## config.mk

```make
export PLATFORM = asap7
export DESIGN_NAME = branch_predictor_2way
export DESIGN_NICKNAME = d
export VERILOG_FILES = /design/src/rtl/bp_pkg.sv /design/src/rtl/bp_counter_table.sv /design/src/rtl/branch_predictor_2way.sv
export SDC_FILE = /design/constraint.sdc
export NUM_CORES = 1
export LEC_CHECK = 0
export ABC_AREA = 0
export BUFFER_PORTS_ARGS = -buffer_cell BUFx2_ASAP7_75t_R
export CAP_MARGIN = 5
export CORE_UTILIZATION = 40
export CORNER = BC
export DETAILED_ROUTE_END_ITERATION = 8
export PLACE_DENSITY_LB_ADDON = 0.3
export SETUP_SLACK_MARGIN = 15.0
export SLEW_MARGIN = 0
export SYNTH_ARGS = -nofsm -noshare
export SYNTH_HDL_FRONTEND = slang
export SYNTH_SLANG_ARGS = --single-unit
```

## constraint.sdc

```tcl
# times in ps, capacitances in fF
create_clock -name clk -period 710 [get_ports clk]
set_input_delay 71 -clock clk [delete_from_list [all_inputs] [get_ports clk]]
set_output_delay 71 -clock clk [all_outputs]
set_load 2 [all_outputs]
```

## src/rtl/bp_pkg.sv

```systemverilog
// Shared types and helpers for the dual-slot gshare branch predictor.
// Holds the 2-bit counter encoding and its saturating update function.
package bp_pkg;

  typedef logic [1:0] bpCtr_t;

  localparam bpCtr_t BP_SNT = 2'b00;
  localparam bpCtr_t BP_WNT = 2'b01;
  localparam bpCtr_t BP_WT  = 2'b10;
  localparam bpCtr_t BP_ST  = 2'b11;

  // Moves the counter one step toward the outcome; it stops at either end.
  function automatic bpCtr_t bp_sat_update(input bpCtr_t counter, input logic taken);
    bpCtr_t result;
    if (taken) begin
      result = (counter == BP_ST) ? BP_ST : bpCtr_t'(counter + 2'd1);
    end else begin
      result = (counter == BP_SNT) ? BP_SNT : bpCtr_t'(counter - 2'd1);
    end
    return result;
  endfunction

endpackage

```

## src/rtl/bp_counter_table.sv

```systemverilog
// Table of 2-bit saturating counters with two combinational read ports and two write ports.
// When both write ports hit one entry, slot 1 is applied first and slot 2 on top of its result.
module bp_counter_table
  import bp_pkg::*;
#(
  parameter int INDEX_BITS = 6
) (
  input  logic                  clk,
  input  logic                  rst_n,
  input  logic [INDEX_BITS-1:0] rdIdx1,
  input  logic [INDEX_BITS-1:0] rdIdx2,
  output logic [1:0]            rdCtr1,
  output logic [1:0]            rdCtr2,
  input  logic                  wrEn1,
  input  logic [INDEX_BITS-1:0] wrIdx1,
  input  logic                  wrTaken1,
  input  logic                  wrEn2,
  input  logic [INDEX_BITS-1:0] wrIdx2,
  input  logic                  wrTaken2
);

  localparam int DEPTH = 1 << INDEX_BITS;

  bpCtr_t ctrMem  [DEPTH];
  bpCtr_t nextMem [DEPTH];

  // Reads see the stored value only; a same-cycle write is not bypassed.
  assign rdCtr1 = ctrMem[rdIdx1];
  assign rdCtr2 = ctrMem[rdIdx2];

  always_comb begin
    nextMem = ctrMem;
    if (wrEn1) begin
      nextMem[wrIdx1] = bp_sat_update(nextMem[wrIdx1], wrTaken1);
    end
    if (wrEn2) begin
      nextMem[wrIdx2] = bp_sat_update(nextMem[wrIdx2], wrTaken2);
    end
  end

  always_ff @(posedge clk or negedge rst_n) begin
    if (!rst_n) begin
      for (int i = 0; i < DEPTH; i++) begin
        ctrMem[i] <= BP_WNT;
      end
    end else begin
      ctrMem <= nextMem;
    end
  end

endmodule

```

## src/rtl/branch_predictor_2way.sv

```systemverilog
// Dual-slot gshare predictor: combinational lookup for two fetch slots, Execute-stage
// training, speculative global history with recovery from the oldest mispredicting slot.
module branch_predictor_2way
  import bp_pkg::*;
#(
  parameter int PC_WIDTH   = 32,
  parameter int INDEX_BITS = 6
) (
  input  logic                  clk,
  input  logic                  rst_n,
  input  logic [PC_WIDTH-1:0]   pcF1,
  input  logic [PC_WIDTH-1:0]   pcF2,
  input  logic                  isBranchF1,
  input  logic                  isBranchF2,
  input  logic                  stallF,
  output logic                  predictionF1,
  output logic                  predictionF2,
  output logic [INDEX_BITS-1:0] indexF1,
  output logic [INDEX_BITS-1:0] indexF2,
  output logic [INDEX_BITS-1:0] ghrF1,
  output logic [INDEX_BITS-1:0] ghrF2,
  input  logic                  branchE1,
  input  logic                  branchE2,
  input  logic                  takenBranch1,
  input  logic                  takenBranch2,
  input  logic                  predictionE1,
  input  logic                  predictionE2,
  input  logic [INDEX_BITS-1:0] indexE1,
  input  logic [INDEX_BITS-1:0] indexE2,
  input  logic [INDEX_BITS-1:0] ghrE1,
  input  logic [INDEX_BITS-1:0] ghrE2,
  output logic                  mispredict
);

  logic [INDEX_BITS-1:0] ghr;
  logic [INDEX_BITS-1:0] ghrNext;
  logic [1:0]            rdCtr1;
  logic [1:0]            rdCtr2;
  logic                  mispE1;
  logic                  mispE2;
  logic                  slot2OnPath;
  logic                  unusedBits;

  // Only the word-index PC bits and the low history bits feed any logic.
  assign unusedBits = ^{pcF1[PC_WIDTH-1:INDEX_BITS+2], pcF1[1:0],
                        pcF2[PC_WIDTH-1:INDEX_BITS+2], pcF2[1:0],
                        ghrE1[INDEX_BITS-1], ghrE2[INDEX_BITS-1]};

  // Slot 2 is indexed with the history as it will look after slot 1's branch shifts in.
  assign ghrF1   = ghr;
  assign ghrF2   = isBranchF1 ? {ghr[INDEX_BITS-2:0], predictionF1} : ghr;
  assign indexF1 = pcF1[INDEX_BITS+1:2] ^ ghrF1;
  assign indexF2 = pcF2[INDEX_BITS+1:2] ^ ghrF2;

  assign predictionF1 = rdCtr1[1];
  assign predictionF2 = rdCtr2[1];

  assign mispE1     = branchE1 & (takenBranch1 ^ predictionE1);
  assign mispE2     = branchE2 & (takenBranch2 ^ predictionE2);
  assign mispredict = mispE1 | mispE2;

  // A predicted-taken branch in slot 1 makes slot 2 off-path.
  assign slot2OnPath = !(isBranchF1 && predictionF1);

  bp_counter_table #(
    .INDEX_BITS(INDEX_BITS)
  ) u_table (
    .clk      (clk),
    .rst_n    (rst_n),
    .rdIdx1   (indexF1),
    .rdIdx2   (indexF2),
    .rdCtr1   (rdCtr1),
    .rdCtr2   (rdCtr2),
    .wrEn1    (branchE1),
    .wrIdx1   (indexE1),
    .wrTaken1 (takenBranch1),
    .wrEn2    (branchE2),
    .wrIdx2   (indexE2),
    .wrTaken2 (takenBranch2)
  );

  always_comb begin
    ghrNext = ghr;
    if (mispE1) begin
      ghrNext = {ghrE1[INDEX_BITS-2:0], takenBranch1};
    end else if (mispE2) begin
      ghrNext = {ghrE2[INDEX_BITS-2:0], takenBranch2};
    end else if (!stallF) begin
      if (isBranchF1) begin
        ghrNext = {ghrNext[INDEX_BITS-2:0], predictionF1};
      end
      if (isBranchF2 && slot2OnPath) begin
        ghrNext = {ghrNext[INDEX_BITS-2:0], predictionF2};
      end
    end
  end

  always_ff @(posedge clk or negedge rst_n) begin
    if (!rst_n) begin
      ghr <= '0;
    end else begin
      ghr <= ghrNext;
    end
  end

endmodule
```

==> qor.log <==
[global_routing] global-route wire length before repair 9.088 mm
[floorplan] initial core utilization 40.35%
[critical_path] data required time of the critical path 639 ps
[detailed_routing] drt initial violations 519
[timing] Final Hold Violating Endpoints 0
[cells_and_area] multi-input logic area 125.6 µm²
[clock_network] TritonCTS Buffers 17
[cells_and_area] filler instances 2,537
[clock_network] clock tree from TritonCTS done
[pwr] power density over the cells 8989 nW/µm²
[detailed_routing] wire length on M2 2.263 mm
[critical_path] delay of the slowest cell on the worst path 55 ps
[critical_path] family of cells with the greatest summed delay on the critical path simple AND/OR/NAND/NOR gates
[yosys] proportion of synthesized flip-flops having asynchronous set or reset 100.0%
[yosys] top-count cell post-synth NAND2x1_ASAP7_75t_R
[detailed_routing] wire length reported by the detailed router 6.464 mm
[placement] post-DP HPWL 4.470 mm
[yosys] mapped cell area 193.5 µm²
[pwr] total design power 1889 µW
[yosys] Yosys warning count 1
[critical_path] critical-path cell with the highest stage delay XOR2x2_ASAP7_75t_R
[detailed_routing] M3 wire len 3.008 mm
[yosys] biggest area consumer among synthesized cells DFFASRHQNx1_ASAP7_75t_R
[timing] final-report setup violation count 0
[placement] placer's final routability congestion estimate 0.6300
[cells_and_area] final net count 1,918
[detailed_routing] number of iterations in the first detailed-routing pass 4
[timing] worst slew pin tran 228.8 ps
[detailed_routing] number of vias in the routed layout 17,709
[cells_and_area] Layout Area Growth over Synthesis 8.599%
[floorplan] die area 575.6 µm²
[timing] total count of max-transition violations in the final report 0
[clock_network] Post-CTS Setup Repair Bufs 0
[pwr] worst voltage drop across the vdd grid 4.832 mV
[clock_network] insertion delay to the later sink of the worst-skew pair 67 ps
[floorplan] width of the die 23.99 µm
[timing] timing-limited maximum frequency 1499 MHz
[yosys] number of cells produced by synthesis 1,687
[run] MaxCap Viol Count 0
[floorplan] die boundary height 23.99 µm
[clock_network] clock edge transition at the registers on the reported setup and hold paths 10 ps
[clock_network] library cell used as clock root buffer BUFx8_ASAP7_75t_R
[global_routing] via count of the first global-routing pass 14,643
[cells_and_area] Post-Route Utilization 43.82%
[critical_path] Worst Path Arrival 596 ps
[yosys] sequential fraction of the synthesis area 26.26%
[critical_path] cells along the critical path XOR2x2 > INVx2 > AND2x2 > OA33x2 > NAND3x1 > AND3x1 > AND5x1 > OR5x2 > BUFx3 > NAND2x1 > OA211x2 > OR3x1 > AO221x1 > OA211x2 > OR2x2 > BUFx2
[cells_and_area] final cell count without fillers 1,994
[critical_path] Critical Path Fanout Max 25
[timing] Min Clock Period, post-route 667.1 ps
[global_routing] maximum number of pins on one net before global-route repair 82
[yosys] synth top area cells DFFASRHQNx1_ASAP7_75t_R, OA211x2_ASAP7_75t_R, NAND2x1_ASAP7_75t_R
[clock_network] clock sink count 134
[cells_and_area] # diodes 0
[status] result of the run completed
[cells_and_area] combined flip-flop and latch cell area 50.80 µm²
[critical_path] type of element launching the critical path flip-flop
[timing] normalized max-slew margin 28.50%
[yosys] Synth cell types 43
[detailed_routing] DRT antenna net count 0
[floorplan] number of primary I/O pins 126
[timing] setup repair after global routing missed its margin false
[timing] Setup Skew 9.324 ps
[detailed_routing] detail-routed net length per standard cell 3.242 µm
[clock_network] number of hold buffers added after CTS 0
[placement] DP Cell Count 1,961
[detailed_routing] total M4 wirelength after detailed routing 1.022 mm
[pwr] static leakage 0.1254 µW
[detailed_routing] number of remaining DRC errors 0
[clock_network] number of cells upsized or downsized after cts 0
[floorplan] core footprint 479.5 µm²
[clock_network] Max clock buf depth 2
[floorplan] Placement Rows 81
[placement] buffers added on ports 71
[critical_path] count of buffer and inverter cells on the critical path 3
[detailed_routing] average via count per standard cell 8.881
[yosys] fraction of post-synthesis cell area in the top cell type by area 26.26%
[yosys] average cell area after synthesis 0.1147 µm²
[yosys] most frequently used flop master after synthesis DFFASRHQNx1_ASAP7_75t_R
[min_path] path category of the worst min-delay check input pin to asynchronous set/reset pin
[global_routing] Tot GR Track Use 13.11%
[placement] Setup Slack @ Placement 38.49 ps
[critical_path] Critical Setup Path Class flip-flop to output port
[cells_and_area] fraction of layout cells with a size suffix above 1 38.70%
[timing] sum of negative setup slack 0 ps
[critical_path] most frequent cell on the critical path OA211x2_ASAP7_75t_R
[timing] Final Worst Setup Slack 42.87 ps
[timing] final clock period utilization by the worst path 93.96%
[critical_path] kind of end point of the critical path output port
[yosys] synthesized flop and latch total 134
[global_routing] total gr overflow 0
[clock_network] number of levels in the clock H-tree 4
[yosys] list of most frequent post-synthesis cells NAND2x1_ASAP7_75t_R, AO21x1_ASAP7_75t_R, OA211x2_ASAP7_75t_R
[layout by cell type, fill, tap and decap left out, types with 11 or more instances in the layout]
cell type                instances
AND2x2_ASAP7_75t_R             117
AND3x1_ASAP7_75t_R              53
AO21x1_ASAP7_75t_R             217
AO22x1_ASAP7_75t_R              13
AO32x1_ASAP7_75t_R              11
BUFx16f_ASAP7_75t_R             17
BUFx2_ASAP7_75t_R               70
BUFx3_ASAP7_75t_R               24
DFFASRHQNx1_ASAP7_75t_R        134
INVx1_ASAP7_75t_R              165
NAND2x1_ASAP7_75t_R            258
NOR2x1_ASAP7_75t_R              21
OA211x2_ASAP7_75t_R            205
OA21x2_ASAP7_75t_R             151
OR2x2_ASAP7_75t_R               53
OR3x1_ASAP7_75t_R               33
OR4x1_ASAP7_75t_R               38
TIEHIx1_ASAP7_75t_R            134
[worst register-to-register path: stages (launching register included)]
cell                     delay (ps)
DFFASRHQNx1_ASAP7_75t_R          49
NAND2x1_ASAP7_75t_R               8
OA211x2_ASAP7_75t_R              26
OR3x1_ASAP7_75t_R                22
OA211x2_ASAP7_75t_R              28
OR4x1_ASAP7_75t_R                35
OR3x1_ASAP7_75t_R                25
MAJx2_ASAP7_75t_R                45
BUFx3_ASAP7_75t_R                48
OA211x2_ASAP7_75t_R              36
OR4x1_ASAP7_75t_R                28
OR5x1_ASAP7_75t_R                31
AO22x1_ASAP7_75t_R               21
OR4x1_ASAP7_75t_R                33
MAJx2_ASAP7_75t_R                50
BUFx6f_ASAP7_75t_R               38
OA21x2_ASAP7_75t_R               37
[state kept, by name, indices dropped and copies added, names as in the netlist]
signal          count
u_table.ctrMem    128
ghrF1               6
[per-layer routing]
metal / vias up / global-route usage (%) / share of wire [%]
M1: 6086 / - / -
M2: 9745 / 30.72 / 35
M3: 1755 / 25.23 / 47
M4: 117 / 5.289 / 16
M5: 6 / 2.932 / 2.4
M6: 0 / 0.2228 / 0.19
M7: - / 0 / 0
[layout make-up]
cell class | instances | share of cell area, %
well taps | 162 | 2.248
clock inverters | 11 | 0.4164
tie cells | 134 | 2.790
repair buffers | 103 | 4.136
multi-input cells | 1260 | 59.80
clock buffers | 21 | 2.887
inverters | 169 | 3.546
flip-flops and latches | 134 | 24.18
[path summary, 6_finish.rpt]
| kind | start | to | slack (ps) | depth (start not counted) |
|---|---|---|---|---|
| max in group asynchronous | rst_n | u_table.ctrMem[122] | 525 | 3 |
| max | ghrF1[0] | predictionF2 | 43 | 16 |
| min | rst_n | u_table.ctrMem[17] | 18 | 1 |
| min reg2reg | ghrF1[5] | ghrF1[5] | 65 | 2 |
| max reg2reg | u_table.ctrMem[66] | u_table.ctrMem[19] | 144 | 16 |
| min in group clk | ghrE1[0] | ghrF1[1] | 35 | 3 |
[kinds of logic (layout without fill, tap and decap cells)]
family | after synthesis | in the layout | synth area share, %
xor+xnor | 13 | 13 | 1.078
compound gates | 645 | 645 | 35.72
buf+inv | 292 | 304 | 8.787
flops | 134 | 134 | 26.26
fa+ha+maj | 4 | 4 | 0.2713
simple gates | 598 | 598 | 27.86
other cells | 1 | 134 | 0.02261
[through the flow]
stage | hold slack [ps] | area (µm²)
5_1_grt | 21.50 | 210.1
3_3_place_gp | 66.21 | 202.8
6_report | 18.37 | 210.1
3_5_place_dp | 65.65 | 202.8
4_1_cts | 22.13 | 209.7
2_1_floorplan | 45.21 | 199.3
[report_power, final]
group	switching [µW]	internal, µW
Sequential	90.7	391
Combinational	486	520
Clock	147	253
No activity file was read; power rests on OpenSTA's default activity.
